Note: the PDK is modified. The flow below ran on IHP SG13G2 with a modified .lib file, in which the cells' delays, pin capacitances and power were randomly rescaled. The results are therefore not those of the original IHP SG13G2. The other PDK files (.lef, .gds, wire RC) are unchanged.

### config.mk
export PLATFORM = ihp-sg13g2
export DESIGN_NAME = spi_xfer_sequencer_flat
export DESIGN_NICKNAME = d
export VERILOG_FILES = /design/src/rtl/spi_xfer_sequencer_pkg.sv /design/src/rtl/spi_xfer_sequencer_if.sv /design/src/rtl/spi_xfer_sequencer_sync3.sv /design/src/rtl/spi_xfer_sequencer.sv /design/src/flat_wrapper.sv
export SDC_FILE = /design/constraint.sdc
export NUM_CORES = 1
export LEC_CHECK = 0
export BUFFER_PORTS_ARGS = -buffer_cell sg13g2_buf_1
export CAP_MARGIN = 40
export CORE_ASPECT_RATIO = 0.6
export CORE_MARGIN = 20
export CORE_UTILIZATION = 50
export DETAILED_ROUTE_END_ITERATION = 6
export HOLD_SLACK_MARGIN = 0.06
export LIB_FILES = /design/modified/sg13g2_stdcell_typ_1p20V_25C.lib
export PLACE_DENSITY = 0.88
export SYNTH_ARGS = -nofsm -noshare
export SYNTH_HDL_FRONTEND = slang
export SYNTH_SLANG_ARGS = --single-unit
### constraint.sdc
create_clock -name clk -period 2.88 [get_ports clk]
set_input_delay 0.576 -clock clk [delete_from_list [all_inputs] [get_ports clk]]
set_output_delay 0.576 -clock clk [all_outputs]
set_load 0.05 [all_outputs]
### src/rtl/spi_xfer_sequencer_pkg.sv
// Shared types and constants for the SPI transfer sequencer and its neighbours.
package spi_xfer_sequencer_pkg;

    localparam int SPI_DATA_WIDTH = 32;

    typedef enum logic [2:0] {
        SEQ_IDLE  = 3'd0,
        SEQ_LOAD  = 3'd1,
        SEQ_START = 3'd2,
        SEQ_WAIT  = 3'd3,
        SEQ_STORE = 3'd4,
        SEQ_GAP   = 3'd5
    } seq_state_e;

    // Bundle seen by the shift-clock control block.
    typedef struct packed {
        logic                      shift_load;
        logic                      shift_start;
        logic [SPI_DATA_WIDTH-1:0] shift_tx_data;
    } sc_seq_t;

endpackage

### src/rtl/spi_xfer_sequencer_if.sv
// FIFO and shifter handshake bundle; master = sequencer side, slave = FIFO/shifter side.
interface spi_xfer_sequencer_if
    import spi_xfer_sequencer_pkg::*;
#(
    parameter int DATA_W = SPI_DATA_WIDTH
);
    logic              tfifo_empty;
    logic [DATA_W-1:0] tfifo_rdata;
    logic              tfifo_rd;
    logic              rfifo_full;
    logic              rfifo_wr;
    logic [DATA_W-1:0] rfifo_wdata;
    logic              shift_load;
    logic [DATA_W-1:0] shift_tx_data;
    logic              shift_start;
    logic [DATA_W-1:0] shift_rx_data;
    logic              transfer_complete;

    modport master (
        input  tfifo_empty, tfifo_rdata, rfifo_full, shift_rx_data, transfer_complete,
        output tfifo_rd, rfifo_wr, rfifo_wdata, shift_load, shift_tx_data, shift_start
    );

    modport slave (
        output tfifo_empty, tfifo_rdata, rfifo_full, shift_rx_data, transfer_complete,
        input  tfifo_rd, rfifo_wr, rfifo_wdata, shift_load, shift_tx_data, shift_start
    );
endinterface

### src/rtl/spi_xfer_sequencer_sync3.sv
// Three-flop synchronizer with rising-edge detect for a level from another clock domain.
module spi_xfer_sequencer_sync3 (
    input  logic clk,
    input  logic rst,
    input  logic clr,
    input  logic async_in,
    output logic rise
);
    logic sync_1;
    logic sync_2;
    logic sync_3;

    always_ff @(posedge clk or posedge rst) begin
        if (rst) begin
            sync_1 <= 1'b0;
            sync_2 <= 1'b0;
            sync_3 <= 1'b0;
        end else if (clr) begin
            sync_1 <= 1'b0;
            sync_2 <= 1'b0;
            sync_3 <= 1'b0;
        end else begin
            sync_1 <= async_in;
            sync_2 <= sync_1;
            sync_3 <= sync_2;
        end
    end

    assign rise = sync_2 & ~sync_3;
endmodule

### src/rtl/spi_xfer_sequencer.sv
// Moves words between the TX/RX FIFOs and the SPI shifter, one frame at a time.
//   state | meaning
//   IDLE  | waiting for TX data (master) or a completed frame (slave)
//   LOAD  | pop TX word, load shifter, latch frame length
//   START | one-cycle start pulse to shift-clock control
//   WAIT  | frame in flight, timeout down-counter running
//   STORE | push RX word or flag overrun
//   GAP   | master inter-frame idle with ss_n high
module spi_xfer_sequencer
    import spi_xfer_sequencer_pkg::*;
#(
    parameter int DATA_W      = SPI_DATA_WIDTH,
    parameter int GAP_CYC     = 2,
    parameter int TIMEOUT_CYC = 4096
) (
    input  logic                 clk,
    input  logic                 rst,
    input  logic                 spie,
    input  logic                 mstr,
    input  logic                 talk,
    input  logic [4:0]           data_len,
    spi_xfer_sequencer_if.master bus,
    output logic                 ss_n,
    output logic                 busy,
    output logic                 rx_overrun,
    output logic                 timeout
);
    localparam int TMO_W = $clog2(TIMEOUT_CYC + 1);
    localparam int GAP_W = $clog2(GAP_CYC + 1);
    localparam logic [TMO_W-1:0] TMO_LOAD = TMO_W'(TIMEOUT_CYC - 1);
    localparam logic [GAP_W-1:0] GAP_LOAD = GAP_W'(GAP_CYC - 1);

    localparam logic [2:0] ST_IDLE  = SEQ_IDLE;
    localparam logic [2:0] ST_LOAD  = SEQ_LOAD;
    localparam logic [2:0] ST_START = SEQ_START;
    localparam logic [2:0] ST_WAIT  = SEQ_WAIT;
    localparam logic [2:0] ST_STORE = SEQ_STORE;
    localparam logic [2:0] ST_GAP   = SEQ_GAP;

    logic [2:0]       state_q;
    logic [2:0]       state_d;
    logic [4:0]       len_q;
    logic             mstr_q;
    logic [TMO_W-1:0] tmo_cnt_q;
    logic [GAP_W-1:0] gap_cnt_q;
    logic             done_edge;
    logic             in_load;
    logic             in_store;
    logic             tmo_hit;

    // Double shift keeps len=31 from overflowing the shift amount: all DATA_W bits survive.
    function automatic logic [DATA_W-1:0] len_mask(input logic [4:0] len);
        return ~(({DATA_W{1'b1}} << len) << 1);
    endfunction

    spi_xfer_sequencer_sync3 u_sync (
        .clk      (clk),
        .rst      (rst),
        .clr      (~spie),
        .async_in (bus.transfer_complete),
        .rise     (done_edge)
    );

    always_comb begin
        state_d = state_q;
        if (!spie) begin
            state_d = ST_IDLE;
        end else begin
            case (state_q)
                ST_IDLE: begin
                    if (mstr) begin
                        if (talk ? !bus.tfifo_empty : !bus.rfifo_full) state_d = ST_LOAD;
                    end else if (done_edge) begin
                        state_d = ST_STORE;
                    end
                end
                ST_LOAD:  state_d = ST_START;
                ST_START: state_d = ST_WAIT;
                ST_WAIT: begin
                    if (done_edge)             state_d = ST_STORE;
                    else if (tmo_cnt_q == '0)  state_d = ST_IDLE;
                end
                ST_STORE: state_d = mstr_q ? ST_GAP : ST_IDLE;
                ST_GAP:   if (gap_cnt_q == '0) state_d = ST_IDLE;
                default:  state_d = ST_IDLE;
            endcase
        end
    end

    // Length and mode are sampled up to the end of LOAD (mode only in IDLE), frozen for the frame.
    always_ff @(posedge clk or posedge rst) begin
        if (rst) begin
            state_q   <= ST_IDLE;
            len_q     <= '0;
            mstr_q    <= 1'b0;
            tmo_cnt_q <= '0;
            gap_cnt_q <= '0;
        end else begin
            state_q <= state_d;
            if (!spie) begin
                tmo_cnt_q <= '0;
                gap_cnt_q <= '0;
            end else begin
                if (state_q == ST_IDLE || state_q == ST_LOAD) len_q <= data_len;
                if (state_q == ST_IDLE) mstr_q <= mstr;
                if (state_q == ST_START)
                    tmo_cnt_q <= TMO_LOAD;
                else if (state_q == ST_WAIT && tmo_cnt_q != '0)
                    tmo_cnt_q <= tmo_cnt_q - TMO_W'(1);
                if (state_q == ST_STORE)
                    gap_cnt_q <= GAP_LOAD;
                else if (state_q == ST_GAP && gap_cnt_q != '0)
                    gap_cnt_q <= gap_cnt_q - GAP_W'(1);
            end
        end
    end

    assign in_load  = spie && (state_q == ST_LOAD);
    assign in_store = spie && (state_q == ST_STORE);
    assign tmo_hit  = spie && (state_q == ST_WAIT) && !done_edge && (tmo_cnt_q == '0);

    assign bus.shift_load    = in_load;
    assign bus.tfifo_rd      = in_load && talk;
    assign bus.shift_tx_data = (in_load && talk) ? (bus.tfifo_rdata & len_mask(data_len)) : '0;
    assign bus.shift_start   = spie && (state_q == ST_START);
    assign bus.rfifo_wr      = in_store && !bus.rfifo_full;
    assign bus.rfifo_wdata   = (in_store && !bus.rfifo_full) ?
                               (bus.shift_rx_data & len_mask(len_q)) : '0;

    assign rx_overrun = in_store && bus.rfifo_full;
    assign timeout    = tmo_hit;
    assign busy       = (state_q != ST_IDLE);
    assign ss_n       = !(spie && !tmo_hit &&
                          (state_q == ST_LOAD || state_q == ST_START || state_q == ST_WAIT));
endmodule

### src/flat_wrapper.sv
// flat-port wrapper written by rule: the top's interface ports become plain ports
module spi_xfer_sequencer_flat import spi_xfer_sequencer_pkg::*;
#(
    parameter int DATA_W      = SPI_DATA_WIDTH,
    parameter int GAP_CYC     = 2,
    parameter int TIMEOUT_CYC = 4096
)
  (clk, rst, spie, mstr, talk, data_len, ss_n, busy, rx_overrun, timeout, bus_tfifo_empty, bus_tfifo_rdata, bus_rfifo_full, bus_shift_rx_data, bus_transfer_complete, bus_tfifo_rd, bus_rfifo_wr, bus_rfifo_wdata, bus_shift_load, bus_shift_tx_data, bus_shift_start);
  spi_xfer_sequencer_if #(.DATA_W(DATA_W)) bus_i ();
  input  logic clk;
  input  logic rst;
  input  logic spie;
  input  logic mstr;
  input  logic talk;
  input  logic [4:0] data_len;
  output logic ss_n;
  output logic busy;
  output logic rx_overrun;
  output logic timeout;
  input wire logic [$bits(bus_i.tfifo_empty)-1:0] bus_tfifo_empty;
  input wire logic [$bits(bus_i.tfifo_rdata)-1:0] bus_tfifo_rdata;
  input wire logic [$bits(bus_i.rfifo_full)-1:0] bus_rfifo_full;
  input wire logic [$bits(bus_i.shift_rx_data)-1:0] bus_shift_rx_data;
  input wire logic [$bits(bus_i.transfer_complete)-1:0] bus_transfer_complete;
  output wire logic [$bits(bus_i.tfifo_rd)-1:0] bus_tfifo_rd;
  output wire logic [$bits(bus_i.rfifo_wr)-1:0] bus_rfifo_wr;
  output wire logic [$bits(bus_i.rfifo_wdata)-1:0] bus_rfifo_wdata;
  output wire logic [$bits(bus_i.shift_load)-1:0] bus_shift_load;
  output wire logic [$bits(bus_i.shift_tx_data)-1:0] bus_shift_tx_data;
  output wire logic [$bits(bus_i.shift_start)-1:0] bus_shift_start;
  assign bus_i.tfifo_empty = bus_tfifo_empty;
  assign bus_i.tfifo_rdata = bus_tfifo_rdata;
  assign bus_i.rfifo_full = bus_rfifo_full;
  assign bus_i.shift_rx_data = bus_shift_rx_data;
  assign bus_i.transfer_complete = bus_transfer_complete;
  assign bus_tfifo_rd = bus_i.tfifo_rd;
  assign bus_rfifo_wr = bus_i.rfifo_wr;
  assign bus_rfifo_wdata = bus_i.rfifo_wdata;
  assign bus_shift_load = bus_i.shift_load;
  assign bus_shift_tx_data = bus_i.shift_tx_data;
  assign bus_shift_start = bus_i.shift_start;
  spi_xfer_sequencer #(.DATA_W(DATA_W), .GAP_CYC(GAP_CYC), .TIMEOUT_CYC(TIMEOUT_CYC)) u_core (.clk(clk), .rst(rst), .spie(spie), .mstr(mstr), .talk(talk), .data_len(data_len), .bus(bus_i), .ss_n(ss_n), .busy(busy), .rx_overrun(rx_overrun), .timeout(timeout));
endmodule
### ihp-sg13g2_excerpts/config.mk
# Some lines of ihp-sg13g2/config.mk
# A value set with ?= is a default, which the design's own settings replace.
export DONT_USE_CELLS += \
sg13g2_lgcp_1 \
sg13g2_sighold \
sg13g2_slgcp_1 \
sg13g2_dfrbp_2
export IO_PLACER_V ?= Metal2
export IO_PLACER_H ?= Metal3
export MIN_ROUTING_LAYER    ?= Metal2
export MAX_ROUTING_LAYER    ?= Metal5
### ihp-sg13g2_excerpts/tech.lef
# Some lines of ihp-sg13g2/lef/sg13g2_tech.lef
LAYER Metal1
  TYPE ROUTING ;
  DIRECTION HORIZONTAL ;
  PITCH 0.42 ;
  WIDTH 0.16 ;
END Metal1
LAYER Metal2
  TYPE ROUTING ;
  DIRECTION VERTICAL ;
  PITCH 0.48 ;
  WIDTH 0.20 ;
END Metal2
LAYER Metal3
  TYPE ROUTING ;
  DIRECTION HORIZONTAL ;
  PITCH 0.42 ;
  WIDTH 0.20 ;
END Metal3
LAYER Metal4
  TYPE ROUTING ;
  DIRECTION VERTICAL ;
  PITCH 0.48 ;
  WIDTH 0.20 ;
END Metal4
LAYER Metal5
  TYPE ROUTING ;
  DIRECTION HORIZONTAL ;
  PITCH 0.42 ;
  WIDTH 0.20 ;
END Metal5
# Some lines of ihp-sg13g2/lef/sg13g2_stdcell.lef
SITE CoreSite
  CLASS CORE ;
  SIZE 0.48 BY 3.78 ;
END CoreSite
### ihp-sg13g2_excerpts/setRC.tcl
# Some lines of ihp-sg13g2/setRC.tcl
# kohm/um and pF/um, for estimates until the routed wires are extracted.
set_layer_rc -layer Metal2 -resistance 2.53519E-03 -capacitance 1.69121E-04
set_layer_rc -layer Metal3 -resistance 1.54329E-03 -capacitance 1.82832E-04
set_layer_rc -layer Metal4 -resistance 6.31424E-04 -capacitance 1.66454E-04
set_layer_rc -layer Metal5 -resistance 6.84051E-04 -capacitance 8.57431E-05
set_wire_rc -signal -resistance 2.07259E-03 -capacitance 1.73072E-04
set_wire_rc -clock -resistance 2.48603E-03 -capacitance 1.44812E-04
### ihp-sg13g2_excerpts/modified/cells.lib
/* modified .lib: these are not the original PDK's values */
/* An excerpt, not the whole library; the values are the modified ones that the flow read. It holds,
   for a selection of cell families, the type with the most total area after synthesis (run 1). Some
   cells of the worst setup path after synthesis (run 1) are included. Some of that path's arcs have
   their delay table, with only the index points near the path's slews and loads. Further tables are
   examples, with their first few index points only. Everything else is left out. */
/* /design/modified/sg13g2_stdcell_typ_1p20V_25C.lib (modified) */
library (sg13g2_stdcell_typ_1p20V_25C) {
  delay_model : table_lookup;
  capacitive_load_unit (1,pf);
  leakage_power_unit : "1pW";
  time_unit : "1ns";
  voltage_unit : "1V";
  input_threshold_pct_fall : 50;
  input_threshold_pct_rise : 50;
  nom_voltage : 1.2;
  output_threshold_pct_fall : 50;
  output_threshold_pct_rise : 50;
  slew_lower_threshold_pct_fall : 20;
  slew_lower_threshold_pct_rise : 20;
  slew_upper_threshold_pct_fall : 80;
  slew_upper_threshold_pct_rise : 80;
  power_lut_template (POWER_7x7ds1) {
    variable_1 : input_transition_time;
    variable_2 : total_output_net_capacitance;
  }
  lu_table_template (TIMING_DELAY_7x7ds1) {
    variable_1 : input_net_transition;
    variable_2 : total_output_net_capacitance;
  }
  power_lut_template (passive_POWER_7x1ds1) {
    variable_1 : input_transition_time;
  }
  cell (sg13g2_a21oi_1) {
    area : 9.072;
    cell_leakage_power : 109.898;
    pin (Y) {
      direction : "output";
      function : "!((A1*A2)+B1)";
      timing () {
        related_pin : "A1";
        timing_sense : negative_unate;
        timing_type : combinational;
        cell_rise (TIMING_DELAY_7x7ds1) {
          index_1 ("0.0186, 0.0966, 0.174");
          index_2 ("0.001, 0.0234, 0.039");
          values ( \
            "0.0548849, 0.209083, 0.314421", \
            "0.0849979, 0.24706, 0.352894", \
            "0.101482, 0.278989, 0.38617" \
          );
        }
      }
      internal_power () {
        related_pin : "B1";
        rise_power (POWER_7x7ds1) {
          index_1 ("0.0186, 0.0966, 0.174");
          index_2 ("0.001, 0.0234");
          values ( \
            "0.00138901, 0.00166615", \
            "0.00135219, 0.00151201", \
            "0.00144758, 0.00146459" \
          );
        }
      }
    }
    pin (A1) {
      direction : "input";
      capacitance : 0.00280295;
    }
    pin (A2) {
      direction : "input";
      capacitance : 0.00283603;
    }
    pin (B1) {
      direction : "input";
      capacitance : 0.00267681;
    }
  }
  cell (sg13g2_and3_1) {
    area : 12.7008;
    cell_leakage_power : 111.463;
    pin (X) {
      direction : "output";
      function : "(A*B*C)";
      timing () {
        related_pin : "A";
        timing_sense : positive_unate;
        timing_type : combinational;
        cell_rise (TIMING_DELAY_7x7ds1) {
          index_1 ("0.0186, 0.0966");
          index_2 ("0.001, 0.0234, 0.039");
          values ( \
            "0.0764153, 0.140682, 0.17805", \
            "0.103445, 0.168145, 0.205759" \
          );
        }
      }
    }
    pin (A) {
      direction : "input";
      capacitance : 0.00316965;
    }
    pin (B) {
      direction : "input";
      capacitance : 0.00314301;
    }
    pin (C) {
      direction : "input";
      capacitance : 0.0031531;
    }
  }
  cell (sg13g2_buf_1) {
    area : 7.2576;
    cell_leakage_power : 76.1187;
    pin (X) {
      direction : "output";
      function : "A";
    }
    pin (A) {
      direction : "input";
      capacitance : 0.0024671;
    }
  }
  cell (sg13g2_buf_2) {
    area : 9.072;
    pin (X) {
      direction : "output";
      function : "A";
      timing () {
        related_pin : "A";
        timing_sense : positive_unate;
        timing_type : combinational;
        cell_fall (TIMING_DELAY_7x7ds1) {
          index_1 ("0.0186, 0.0966");
          index_2 ("0.001, 0.0468");
          values ( \
            "0.0885192, 0.177724", \
            "0.141127, 0.232216" \
          );
        }
      }
    }
    pin (A) {
      direction : "input";
      capacitance : 0.00285499;
    }
  }
  cell (sg13g2_buf_8) {
    area : 23.5872;
    pin (X) {
      direction : "output";
      function : "A";
      timing () {
        related_pin : "A";
        timing_sense : positive_unate;
        timing_type : combinational;
        cell_rise (TIMING_DELAY_7x7ds1) {
          index_1 ("0.0186, 0.0966");
          index_2 ("0.001, 0.1872, 0.312");
          values ( \
            "0.0810121, 0.186631, 0.250238", \
            "0.135834, 0.243158, 0.306549" \
          );
        }
      }
    }
    pin (A) {
      direction : "input";
      capacitance : 0.0093367;
    }
  }
  cell (sg13g2_dfrbpq_1) {
    area : 48.9888;
    cell_leakage_power : 326.73;
    pin (Q) {
      direction : "output";
      function : "IQ";
      timing () {
        related_pin : "CLK";
        timing_sense : non_unate;
        timing_type : rising_edge;
        cell_rise (TIMING_DELAY_7x7ds1) {
          index_1 ("0.0186, 0.0966, 0.174");
          index_2 ("0.001, 0.0234");
          values ( \
            "0.143807, 0.203832", \
            "0.178372, 0.238926", \
            "0.201988, 0.26243" \
          );
        }
      }
    }
    pin (CLK) {
      direction : "input";
      capacitance : 0.00254811;
      internal_power () {
        rise_power (passive_POWER_7x1ds1) {
          index_1 ("0.0186, 0.0966");
          values ( \
            "0.00695948, 0.00671611" \
          );
        }
      }
    }
    pin (D) {
      direction : "input";
      capacitance : 0.00130605;
    }
    pin (RESET_B) {
      direction : "input";
      capacitance : 0.00467973;
    }
    ff (IQ,IQN) {
      clear : "RESET_B'";
      clocked_on : "CLK";
      next_state : "D";
    }
  }
  cell (sg13g2_inv_1) {
    area : 5.4432;
    cell_leakage_power : 45.9923;
    pin (Y) {
      direction : "output";
      function : "!(A)";
      timing () {
        related_pin : "A";
        timing_sense : negative_unate;
        timing_type : combinational;
        cell_rise (TIMING_DELAY_7x7ds1) {
          index_1 ("0.0186, 0.0966");
          index_2 ("0.001, 0.0234, 0.039");
          values ( \
            "0.0252946, 0.104423, 0.157609", \
            "0.0489951, 0.156676, 0.211981" \
          );
        }
      }
    }
    pin (A) {
      direction : "input";
      capacitance : 0.00309685;
    }
  }
  cell (sg13g2_mux2_1) {
    area : 18.144;
    cell_leakage_power : 167.511;
    pin (X) {
      direction : "output";
      function : "(!S*A0)+(S*A1)";
      timing () {
        related_pin : "A0";
        timing_sense : positive_unate;
        timing_type : combinational;
        cell_rise (TIMING_DELAY_7x7ds1) {
          index_1 ("0.0186, 0.0966, 0.174");
          index_2 ("0.001, 0.0234, 0.039");
          values ( \
            "0.0972031, 0.184091, 0.238706", \
            "0.140898, 0.228195, 0.282929", \
            "0.170631, 0.259027, 0.313937" \
          );
        }
      }
    }
    pin (A0) {
      direction : "input";
      capacitance : 0.00358691;
    }
    pin (A1) {
      direction : "input";
      capacitance : 0.00372115;
    }
    pin (S) {
      direction : "input";
      capacitance : 0.0065149;
    }
  }
  cell (sg13g2_nand2_1) {
    area : 7.2576;
    cell_leakage_power : 38.9979;
    pin (Y) {
      direction : "output";
      function : "!(A*B)";
    }
    pin (A) {
      direction : "input";
      capacitance : 0.00265506;
    }
    pin (B) {
      direction : "input";
      capacitance : 0.00273987;
    }
  }
  cell (sg13g2_nand4_1) {
    area : 10.8864;
    pin (Y) {
      direction : "output";
      function : "!(A*B*C*D)";
      timing () {
        related_pin : "D";
        timing_sense : negative_unate;
        timing_type : combinational;
        cell_fall (TIMING_DELAY_7x7ds1) {
          index_1 ("0.0186, 0.0966");
          index_2 ("0.001, 0.0234");
          values ( \
            "0.0638764, 0.200885", \
            "0.0837714, 0.223288" \
          );
        }
      }
    }
    pin (A) {
      direction : "input";
      capacitance : 0.00264135;
    }
    pin (B) {
      direction : "input";
      capacitance : 0.00276951;
    }
    pin (C) {
      direction : "input";
      capacitance : 0.00278674;
    }
    pin (D) {
      direction : "input";
      capacitance : 0.00275939;
    }
  }
  cell (sg13g2_nor2_1) {
    area : 7.2576;
    cell_leakage_power : 39.8033;
    pin (Y) {
      direction : "output";
      function : "!(A+B)";
    }
    pin (A) {
      direction : "input";
      capacitance : 0.0040441;
    }
    pin (B) {
      direction : "input";
      capacitance : 0.00388235;
    }
  }
  cell (sg13g2_nor2b_2) {
    area : 12.7008;
    pin (Y) {
      direction : "output";
      function : "!(A+!B_N)";
      timing () {
        related_pin : "B_N";
        timing_sense : positive_unate;
        timing_type : combinational;
        cell_rise (TIMING_DELAY_7x7ds1) {
          index_1 ("0.0186, 0.0966, 0.174, 0.3294");
          index_2 ("0.001, 0.0468");
          values ( \
            "0.0958399, 0.261058", \
            "0.142232, 0.307595", \
            "0.173033, 0.339363", \
            "0.218253, 0.386534" \
          );
        }
      }
    }
    pin (A) {
      direction : "input";
      capacitance : 0.00754329;
    }
    pin (B_N) {
      direction : "input";
      capacitance : 0.00356503;
    }
  }
  cell (sg13g2_nor3_1) {
    area : 9.072;
    pin (Y) {
      direction : "output";
      function : "!(A+B+C)";
      timing () {
        related_pin : "B";
        timing_sense : negative_unate;
        timing_type : combinational;
        cell_rise (TIMING_DELAY_7x7ds1) {
          index_1 ("0.0186, 0.0966");
          index_2 ("0.039, 0.0648");
          values ( \
            "0.496453, 0.771216", \
            "0.531952, 0.807591" \
          );
        }
      }
    }
    pin (A) {
      direction : "input";
      capacitance : 0.0040046;
    }
    pin (B) {
      direction : "input";
      capacitance : 0.00401961;
    }
    pin (C) {
      direction : "input";
      capacitance : 0.00385535;
    }
  }
  cell (sg13g2_o21ai_1) {
    area : 9.072;
    cell_leakage_power : 108.91;
    pin (Y) {
      direction : "output";
      function : "!((A1+A2)*B1)";
      timing () {
        related_pin : "A1";
        timing_sense : negative_unate;
        timing_type : combinational;
        cell_rise (TIMING_DELAY_7x7ds1) {
          index_1 ("0.0186, 0.0966");
          index_2 ("0.001, 0.0234");
          values ( \
            "0.0534732, 0.178902", \
            "0.0762786, 0.204826" \
          );
        }
      }
      internal_power () {
        related_pin : "B1";
        rise_power (POWER_7x7ds1) {
          index_1 ("0.0186, 0.0966");
          index_2 ("0.001, 0.0234");
          values ( \
            "0.00172614, 0.00224959", \
            "0.00156982, 0.00200902" \
          );
        }
      }
    }
    pin (A1) {
      direction : "input";
      capacitance : 0.00330412;
    }
    pin (A2) {
      direction : "input";
      capacitance : 0.00327379;
    }
    pin (B1) {
      direction : "input";
      capacitance : 0.00314544;
    }
  }
  cell (sg13g2_or2_1) {
    area : 9.072;
    cell_leakage_power : 68.937;
    pin (X) {
      direction : "output";
      function : "(A+B)";
      timing () {
        related_pin : "A";
        timing_sense : positive_unate;
        timing_type : combinational;
        cell_rise (TIMING_DELAY_7x7ds1) {
          index_1 ("0.0186, 0.0966, 0.174");
          index_2 ("0.001, 0.0234, 0.039");
          values ( \
            "0.043966, 0.095426, 0.129304", \
            "0.0729537, 0.124822, 0.158741", \
            "0.0916477, 0.144194, 0.178081" \
          );
        }
      }
    }
    pin (A) {
      direction : "input";
      capacitance : 0.00241938;
    }
    pin (B) {
      direction : "input";
      capacitance : 0.00225118;
    }
  }
  cell (sg13g2_xor2_1) {
    area : 14.5152;
    cell_leakage_power : 94.2567;
    pin (X) {
      direction : "output";
      function : "(A^B)";
      timing () {
        related_pin : "A";
        timing_sense : non_unate;
        timing_type : combinational;
        cell_rise (TIMING_DELAY_7x7ds1) {
          index_1 ("0.0186, 0.0966");
          index_2 ("0.001, 0.0234");
          values ( \
            "0.0510918, 0.16588", \
            "0.0759855, 0.194677" \
          );
        }
      }
    }
    pin (A) {
      direction : "input";
      capacitance : 0.00758376;
    }
    pin (B) {
      direction : "input";
      capacitance : 0.00677901;
    }
  }
}
Results with the modified .lib:
Use of the excerpt's cells after synthesis (run 1)
{"cell_type": "dfrbpq_1", "n": 27, "total_area_um2": 1322.7}
{"cell_type": "a21oi_1", "n": 33, "total_area_um2": 299.4}
{"cell_type": "o21ai_1", "n": 31, "total_area_um2": 281.2}
{"cell_type": "nor2_1", "n": 36, "total_area_um2": 261.3}
{"cell_type": "and3_1", "n": 16, "total_area_um2": 203.2}
{"cell_type": "nor3_1", "n": 22, "total_area_um2": 199.6}
{"cell_type": "inv_1", "n": 26, "total_area_um2": 141.5}
{"cell_type": "mux2_1", "n": 7, "total_area_um2": 127.0}
{"cell_type": "or2_1", "n": 12, "total_area_um2": 108.9}
{"cell_type": "nand2_1", "n": 14, "total_area_um2": 101.6}
{"cell_type": "xor2_1", "n": 6, "total_area_um2": 87.1}
{"cell_type": "buf_1", "n": 10, "total_area_um2": 72.6}
{"cell_type": "buf_8", "n": 3, "total_area_um2": 70.8}
{"cell_type": "nand4_1", "n": 3, "total_area_um2": 32.7}
{"cell_type": "buf_2", "n": 3, "total_area_um2": 27.2}
{"cell_type": "nor2b_2", "n": 2, "total_area_um2": 25.4}
{"cell_type": "types not in the excerpt (14)", "n": 65, "total_area_um2": 691.2}
{"cell_type": "all cells", "n": 316, "total_area_um2": 4053.3}

Slew, load and delay along the worst setup path after synthesis (run 1)
OpenSTA, ideal clock, no wires.
{"block": "synth_path_start", "kind": "input port to output port", "input_arrival_ns": 0.5760}
{"cell_type": "buf_8", "pins": "A to X", "edges": "rise to rise", "input_slew_ns": 0.0000, "fanout": 9, "load_cap_pF": 0.0278, "arc_delay_ns": 0.0831, "out_arrival_ns": 0.6591}
{"cell_type": "nor2b_2", "pins": "B_N to Y", "edges": "rise to rise", "input_slew_ns": 0.0384, "fanout": 5, "load_cap_pF": 0.0151, "arc_delay_ns": 0.1584, "out_arrival_ns": 0.8174}
{"cell_type": "nor2b_2", "pins": "B_N to Y", "edges": "rise to rise", "input_slew_ns": 0.0999, "fanout": 1, "load_cap_pF": 0.0095, "arc_delay_ns": 0.1742, "out_arrival_ns": 0.9917}
{"cell_type": "buf_8", "pins": "A to X", "edges": "rise to rise", "input_slew_ns": 0.0850, "fanout": 10, "load_cap_pF": 0.0448, "arc_delay_ns": 0.1529, "out_arrival_ns": 1.1445}
{"cell_type": "nand4_1", "pins": "D to Y", "edges": "rise to fall", "input_slew_ns": 0.0554, "fanout": 1, "load_cap_pF": 0.0028, "arc_delay_ns": 0.0844, "out_arrival_ns": 1.2289}
{"cell_type": "buf_2", "pins": "A to X", "edges": "fall to fall", "input_slew_ns": 0.0726, "fanout": 7, "load_cap_pF": 0.0285, "arc_delay_ns": 0.1792, "out_arrival_ns": 1.4081}
{"cell_type": "nor3_1", "pins": "B to Y", "edges": "fall to rise", "input_slew_ns": 0.0820, "fanout": 1, "load_cap_pF": 0.0500, "arc_delay_ns": 0.6427, "out_arrival_ns": 2.0509}
{"block": "synth_path_end", "arrival_ns": 2.0509, "required_ns": 2.3040, "setup_slack_ns": 0.2531}

Results with the modified .lib:
==> flow_metrics.tcl, run 1 <==
set metrics [dict create \
    crit_type "in -> out" \
    cts_buffers 5 \
    grt_pass1_wl_mm 19.4 \
    area_growth_pct 43.3 \
    clock_skew_ns 0.00772 \
    drt-initial-drc-count 206 \
    fill_cells 323 \
    worstPathArrival_ns 2.14 \
    core_sq_um 7430 \
    synth_seq_cells 27 \
    initial_core_util 0.545 \
    clkSinkCount 27 \
    antenna_found_initial 0 \
    num_antenna_cells 0 \
    yosysWarnings 1 \
    die_area_sq_um 17100 \
    min_path_cells 1 \
    worst_setup_path_start_kind "input port" \
    setup_viol 0 \
    drive_gt1_frac 0.108 \
    fin_util 0.781 \
    clkLatencyLatePin_ns 0.29 \
    firstDrtPassIters 4 \
    drcViolationCount 0 \
    ys_types 30 \
    clkSlewWorstSetupHoldPaths_ns 0.06 \
    worst_slew_pin_slew_ns 0.484 \
    cts_setup_buffers 0 \
    cp-end-kind "output pin" \
    hold_violations 0 \
    syn_area_sq_um 4050 \
    crit_fanout 8 \
    relSlewSlack 0.807 \
    syn_avg_cell_area_sq_um 12.8 \
    final_antenna_net_count 0 \
    r2r_slack_ns 1.06 \
    netlist_instances 316 \
    nets 552 \
    rows 17 \
    nWellTaps 0 \
    port_buffers 148 \
    grt_pass1_vias 2664 \
    required_ns 2.30 \
    overflow 0 \
    syn_nets 393 \
    clock_path_buffers 2 \
    multi_input_area_sq_um 2390 \
    hold_path.class "reg -> reg" \
    cts_resized 0 \
    status "completed" \
    dr_total_vias 2817 \
    drv_cap 0 \
    fmax_ghz 0.369 \
    fin_crit_sh 0.942 \
    regArea_sq_um 1320 \
    cts_hold_buf 0 \
    htreeDepth 2 \
    p_leak_uw 0.116 \
    ff2ff_path_depth 7 \
    p_per_area_nw_per_um2 250 \
    grt_setup_unrepaired "false" \
    grt_usage 0.0995 \
    hpwl_mm 11.4 \
    drv_fanout 0 \
    io_pins 149 \
    ys_seq_area_frac 0.326 \
    cts_root_buffer "buf_4" \
    cts_tree "built" \
    setup-tns-final_ns 0 \
    die_x_um 156 \
    avgViaCountPerCell 5.94 \
    post-route-min-period_ns 2.71 \
    drv_slew 0 \
    place_congestion 0.576 \
    routed_wl_mm 13.1 \
    ir_drop_uv 2200 \
    die_h_um 110 \
    grt_start_max_net_pins 9 \
    wl_per_cell_um 27.7 \
]
stage by stage:
stage / worst slack [ns] / instances / total power, uW / cell area [sq um] / hold WS, ns
2_1_floorplan: 0.253 / 316 / 1090 / 4050 / 0.225
3_3_place_gp: 0.314 / 468 / 1260 / 5730 / 0.228
3_5_place_dp: 0.172 / 468 / 1310 / 5730 / 0.233
4_1_cts: 0.176 / 474 / 1440 / 5810 / 0.250
5_1_grt: 0.0456 / 474 / 1550 / 5810 / 0.257
6_report: 0.168 / 474 / 1450 / 5810 / 0.247
cell usage in the layout, fill, tap and decap left out, types with 4 or more instances in the layout:
| cell | n |
|---|---|
| o21ai_1 | 31 |
| buf_4 | 5 |
| nand3_1 | 8 |
| buf_8 | 39 |
| nor2_1 | 36 |
| and3_1 | 16 |
| nand2b_1 | 8 |
| a21oi_1 | 33 |
| nand2_1 | 14 |
| xor2_1 | 6 |
| buf_1 | 130 |
| nor2b_1 | 4 |
| dfrbpq_1 | 27 |
| nor4_1 | 4 |
| or2_1 | 12 |
| and2_1 | 21 |
| inv_1 | 26 |
| mux2_1 | 7 |
| nor3_1 | 22 |
area by class of cell:
| cell class | instances | share of cell area |
|---|---|---|
| Multi-Input combinational cell | 245 | 0.411 |
| Timing Repair Buffer | 170 | 0.322 |
| Sequential cell | 27 | 0.228 |
| Inverter | 26 | 0.0244 |
| Clock buffer | 6 | 0.0141 |
report_power, final:
part	internal [uW]	switching, uW
Sequential	435	102
Combinational	268	516
Clock	58.4	72.2
Total	762	690
kinds of logic (layout without fill, tap and decap cells):
logic type,after synthesis,in the layout,synth area share
XOR/XNOR,6,6,0.0215
multiplexers,7,7,0.0313
AND/OR/NAND/NOR,163,163,0.378
flip-flops,27,27,0.326
buffers and inverters,44,202,0.0842
AO/OA/AOI/OAI,69,69,0.158
synthesized netlist by cell type:
library cell | number | area [sq um]
or4_1 | 2 | 29.0
nor3_1 | 22 | 200
buf_8 | 3 | 70.8
nand2_1 | 14 | 102
nand2b_1 | 8 | 72.6
nor2b_1 | 4 | 36.3
nand3b_1 | 3 | 38.1
buf_4 | 2 | 29.0
xor2_1 | 6 | 87.1
a22oi_1 | 2 | 21.7
or3_1 | 2 | 25.4
buf_2 | 3 | 27.2
nor4_1 | 4 | 43.5
o21ai_1 | 31 | 281
nor2_1 | 36 | 261
a221oi_1 | 1 | 14.5
a21o_1 | 2 | 25.4
and2_1 | 21 | 191
or2_1 | 12 | 109
nand4_1 | 3 | 32.7
and3_1 | 16 | 203
a21oi_1 | 33 | 299
mux2_1 | 7 | 127
and4_1 | 3 | 43.5
inv_1 | 26 | 142
nor2b_2 | 2 | 25.4
nand3_1 | 8 | 72.6
dfrbpq_1 | 27 | 1320
nor3_2 | 3 | 49.0
buf_1 | 10 | 72.6
final timing paths:
path,start,end
min,u_core.u_sync.sync_1$_DFF_PP0_,u_core.u_sync.sync_2$_DFF_PP0_
max reg2reg,u_core.state_q[1]$_DFFE_PP0P_,u_core.tmo_cnt_q[6]$_DFFE_PP0P_
max in group asynchronous,rst,u_core.tmo_cnt_q[3]$_DFFE_PP0P_
min reg2reg,u_core.u_sync.sync_1$_DFF_PP0_,u_core.u_sync.sync_2$_DFF_PP0_
max,spie,bus_rfifo_wdata[15]
min in group asynchronous,rst,u_core.u_sync.sync_2$_DFF_PP0_
worst max-delay path: stages:
cell	delay (ns)
buf_1	0.10
nor2b_2	0.19
nand3_1	0.17
nand2b_1	0.21
buf_1	0.30
nor3_1	0.20
buf_1	0.39
flip-flops by register name, indices dropped and copies added (netlist names):
signal	count
u_core.tmo_cnt_q	13
u_core.len_q	5
u_core.state_q	3
u_core.gap_cnt_q	2
u_core.mstr_q	1
u_core.u_sync.sync_1	1
u_core.u_sync.sync_2	1
u_core.u_sync.sync_3	1
layer usage:
metal   routed length, um  share of wire  vias to the layer above  track usage
Metal1                  -              -                     1416            -
Metal3               6040           0.46                       96        0.161
Metal5                 16         0.0012                        -            0
Metal4                476          0.036                        3            0
Metal2               6590           0.50                     1302        0.246
(Power assumes the default switching activity.)
==> run 2, diff against run 1 <==
Settings changed: CORE_MARGIN 20 to not set, PLACE_DENSITY 0.88 to 0.87, SYNTH_HIERARCHICAL set to 1.
Results with the modified .lib:
==> flow_metrics.tcl, run 2 <==
set metrics [dict create \
    ys_types 35 \
    relSlewSlack 0.823 \
    avgViaCountPerCell 5.89 \
    grt_pass1_vias 2750 \
    drv_fanout 0 \
    cts_setup_buffers 0 \
    wl_metal3_mm 5.28 \
    drcViolationCount 0 \
    fin_area_sq_um 5430 \
    netlist_instances 336 \
    routed_wl_mm 12.0 \
    nets 567 \
    ff2ff_path_depth 6 \
    die_area_sq_um 16300 \
    top_register "u_core/tmo_cnt_q" \
    cts_buffers 5 \
    hold_path.class "reg -> reg" \
    dr_total_vias 2882 \
    drt-initial-drc-count 161 \
    die_h_um 106 \
    cts_tree "built" \
    fill_cells 397 \
    synth_ff_type "dfrbpq_1" \
    yosysMostFrequentCell "nor2_1" \
    crit_fanout 7 \
    grt_start_max_net_pins 9 \
    regArea_sq_um 1320 \
    wl_per_cell_um 24.6 \
    cp-end-kind "output pin" \
    ys_seq_area_frac 0.314 \
    syn_nets 413 \
    antenna_found_initial 0 \
    syn_avg_cell_area_sq_um 12.5 \
    drv_cap 0 \
    port_buffers 148 \
    htreeDepth 2 \
    status "completed" \
    worst_slew_pin_slew_ns 0.443 \
    rows 18 \
    critPathLaunch "u_core/state_q[2]$_DFFE_PP0P_" \
    yosysTopAreaCellShare 0.314 \
    cts_resized 0 \
    setup_viol 0 \
    r2r_slack_ns 1.40 \
    firstDrtPassIters 4 \
    ir_drop_uv 2340 \
    die_x_um 154 \
    largest_reg_flops 13 \
    required_ns 2.30 \
    p_leak_uw 0.156 \
    fin_crit_sh 0.905 \
    hold_violations 0 \
    synth_area_leaders "dfrbpq_1, o21ai_1, a21oi_1, nor3_1, nor2_1" \
    synth.top_cells.by_count "nor2_1, o21ai_1, a21oi_1, inv_1, nor3_1" \
    crit_path_end "bus_rfifo_wdata[24]" \
    wl_metal4_um 555 \
    r2r_end "u_core/tmo_cnt_q[7]$_DFFE_PP0P_" \
    cts_root_buffer "buf_4" \
    final_cell_mix "buf_1, nor2_1, o21ai_1" \
    multi_input_area_sq_um 2490 \
    worstPathArrival_ns 2.03 \
    final_antenna_net_count 0 \
    dpl_cell_area_sq_um 5350 \
    yosysWarnings 5 \
    initial_core_util 0.525 \
    area_growth_pct 28.8 \
    clkLatencyLatePin_ns 0.30 \
    fmax_ghz 0.384 \
    drive_gt1_frac 0.0491 \
    metal2Wirelength_mm 6.18 \
    post-route-min-period_ns 2.61 \
    reg_top3 "u_core/tmo_cnt_q (13), u_core/len_q (5), u_core/state_q (3)" \
    clock_skew_ns 0.00163 \
    grt_pass1_wl_mm 17.9 \
    nWellTaps 0 \
    mostFrequentLayoutCell "buf_1" \
    setup-tns-final_ns 0 \
    drv_slew 0 \
    core_sq_um 8030 \
    clkSinkCount 27 \
    num_antenna_cells 0 \
    synth_seq_cells 27 \
    reg2reg_from "u_core/state_q[2]$_DFFE_PP0P_" \
    worst_setup_path_start_kind "flip-flop" \
    clock_path_buffers 2 \
    p_per_area_nw_per_um2 174 \
    synth_top_area_cell "dfrbpq_1" \
    grt_setup_unrepaired "false" \
    io_pins 149 \
    hpwl_mm 10.5 \
    overflow 0 \
    syn_area_sq_um 4210 \
    crit_type "reg -> out" \
    cts_hold_buf 0 \
    clkSlewWorstSetupHoldPaths_ns 0.07 \
    grt_usage 0.0959 \
    place_congestion 0.578 \
]
[run 2: cell types whose count changed in the layout (fill, tap and decap cells not counted), moves of 4 or more]
cell	previous run	this run
buf_1	130	159
buf_8	39	8
nand3_1	8	2
xor2_1	6	2
inv_1	26	32
nor3_1	22	32
[run 2: logic make-up (layout without fill, tap and decap cells)]
kind of cell	after synthesis	count (layout)	share of synthesized area
buf+inv	54	207	0.0956
simple gates	174	174	0.395
compound gates	73	73	0.164
flops	27	27	0.314
xor+xnor	3	3	0.0103
mux	5	5	0.0215
[run 2: area by class of cell]
| class | count | share of cell area |
|---|---|---|
| clock buffers | 6 | 0.0150 |
| inverters | 33 | 0.0334 |
| multi-input cells | 255 | 0.459 |
| flip-flops and latches | 27 | 0.244 |
| repair buffers | 168 | 0.249 |
[run 2: worst min path at each step]
| stage | start | endpoint | slack, ns | cells past startpoint |
|---|---|---|---|---|
| floorplan | u_core/u_sync/sync_1$_DFF_PP0_ | u_core/u_sync/sync_2$_DFF_PP0_ | 0.25 | 1 |
| global placement | u_core/u_sync/sync_1$_DFF_PP0_ | u_core/u_sync/sync_2$_DFF_PP0_ | 0.25 | 1 |
| detailed placement | u_core/u_sync/sync_1$_DFF_PP0_ | u_core/u_sync/sync_2$_DFF_PP0_ | 0.26 | 1 |
| CTS | u_core/u_sync/sync_1$_DFF_PP0_ | u_core/u_sync/sync_2$_DFF_PP0_ | 0.28 | 1 |
| global route | u_core/u_sync/sync_1$_DFF_PP0_ | u_core/u_sync/sync_2$_DFF_PP0_ | 0.28 | 1 |
| finish | u_core/u_sync/sync_1$_DFF_PP0_ | u_core/u_sync/sync_2$_DFF_PP0_ | 0.27 | 1 |
[run 2: worst max-delay path, cell delays in order (launching register included)]
cell and delay, ns:
dfrbpq_1 0.22, buf_1 0.27, nand2b_2 0.10, nor2_1 0.16, nand2b_2 0.14, inv_2 0.12, nand2_2 0.12, nor2_2 0.19
and2_1 0.11, buf_1 0.29
[run 2: metrics by stage]
stage               instances   util  total power [uW]  hold slack, ns  worst slack, ns
floorplan                 336      -               718           0.247            0.185
global placement          483  0.665               795           0.253            0.417
detailed placement        483  0.665               809           0.258            0.389
CTS                       489  0.675               940           0.276            0.286
global route              489  0.675              1010           0.282           0.0667
finish                    489  0.675               944           0.272            0.274
[run 2: report_power, final]
group          switching [uW]  total (uW)  internal, uW
registers                40.5         408           367
clock network            74.2         133          58.4
logic                     272         404           132
[run 2: routing by layer]
metal / track usage / part of all wire / vias to the layer above
Metal5: 0 / 0.00091 / -
Metal4: 0 / 0.046 / 2
Metal3: 0.149 / 0.44 / 127
Metal2: 0.249 / 0.51 / 1288
Metal1: - / - / 1465
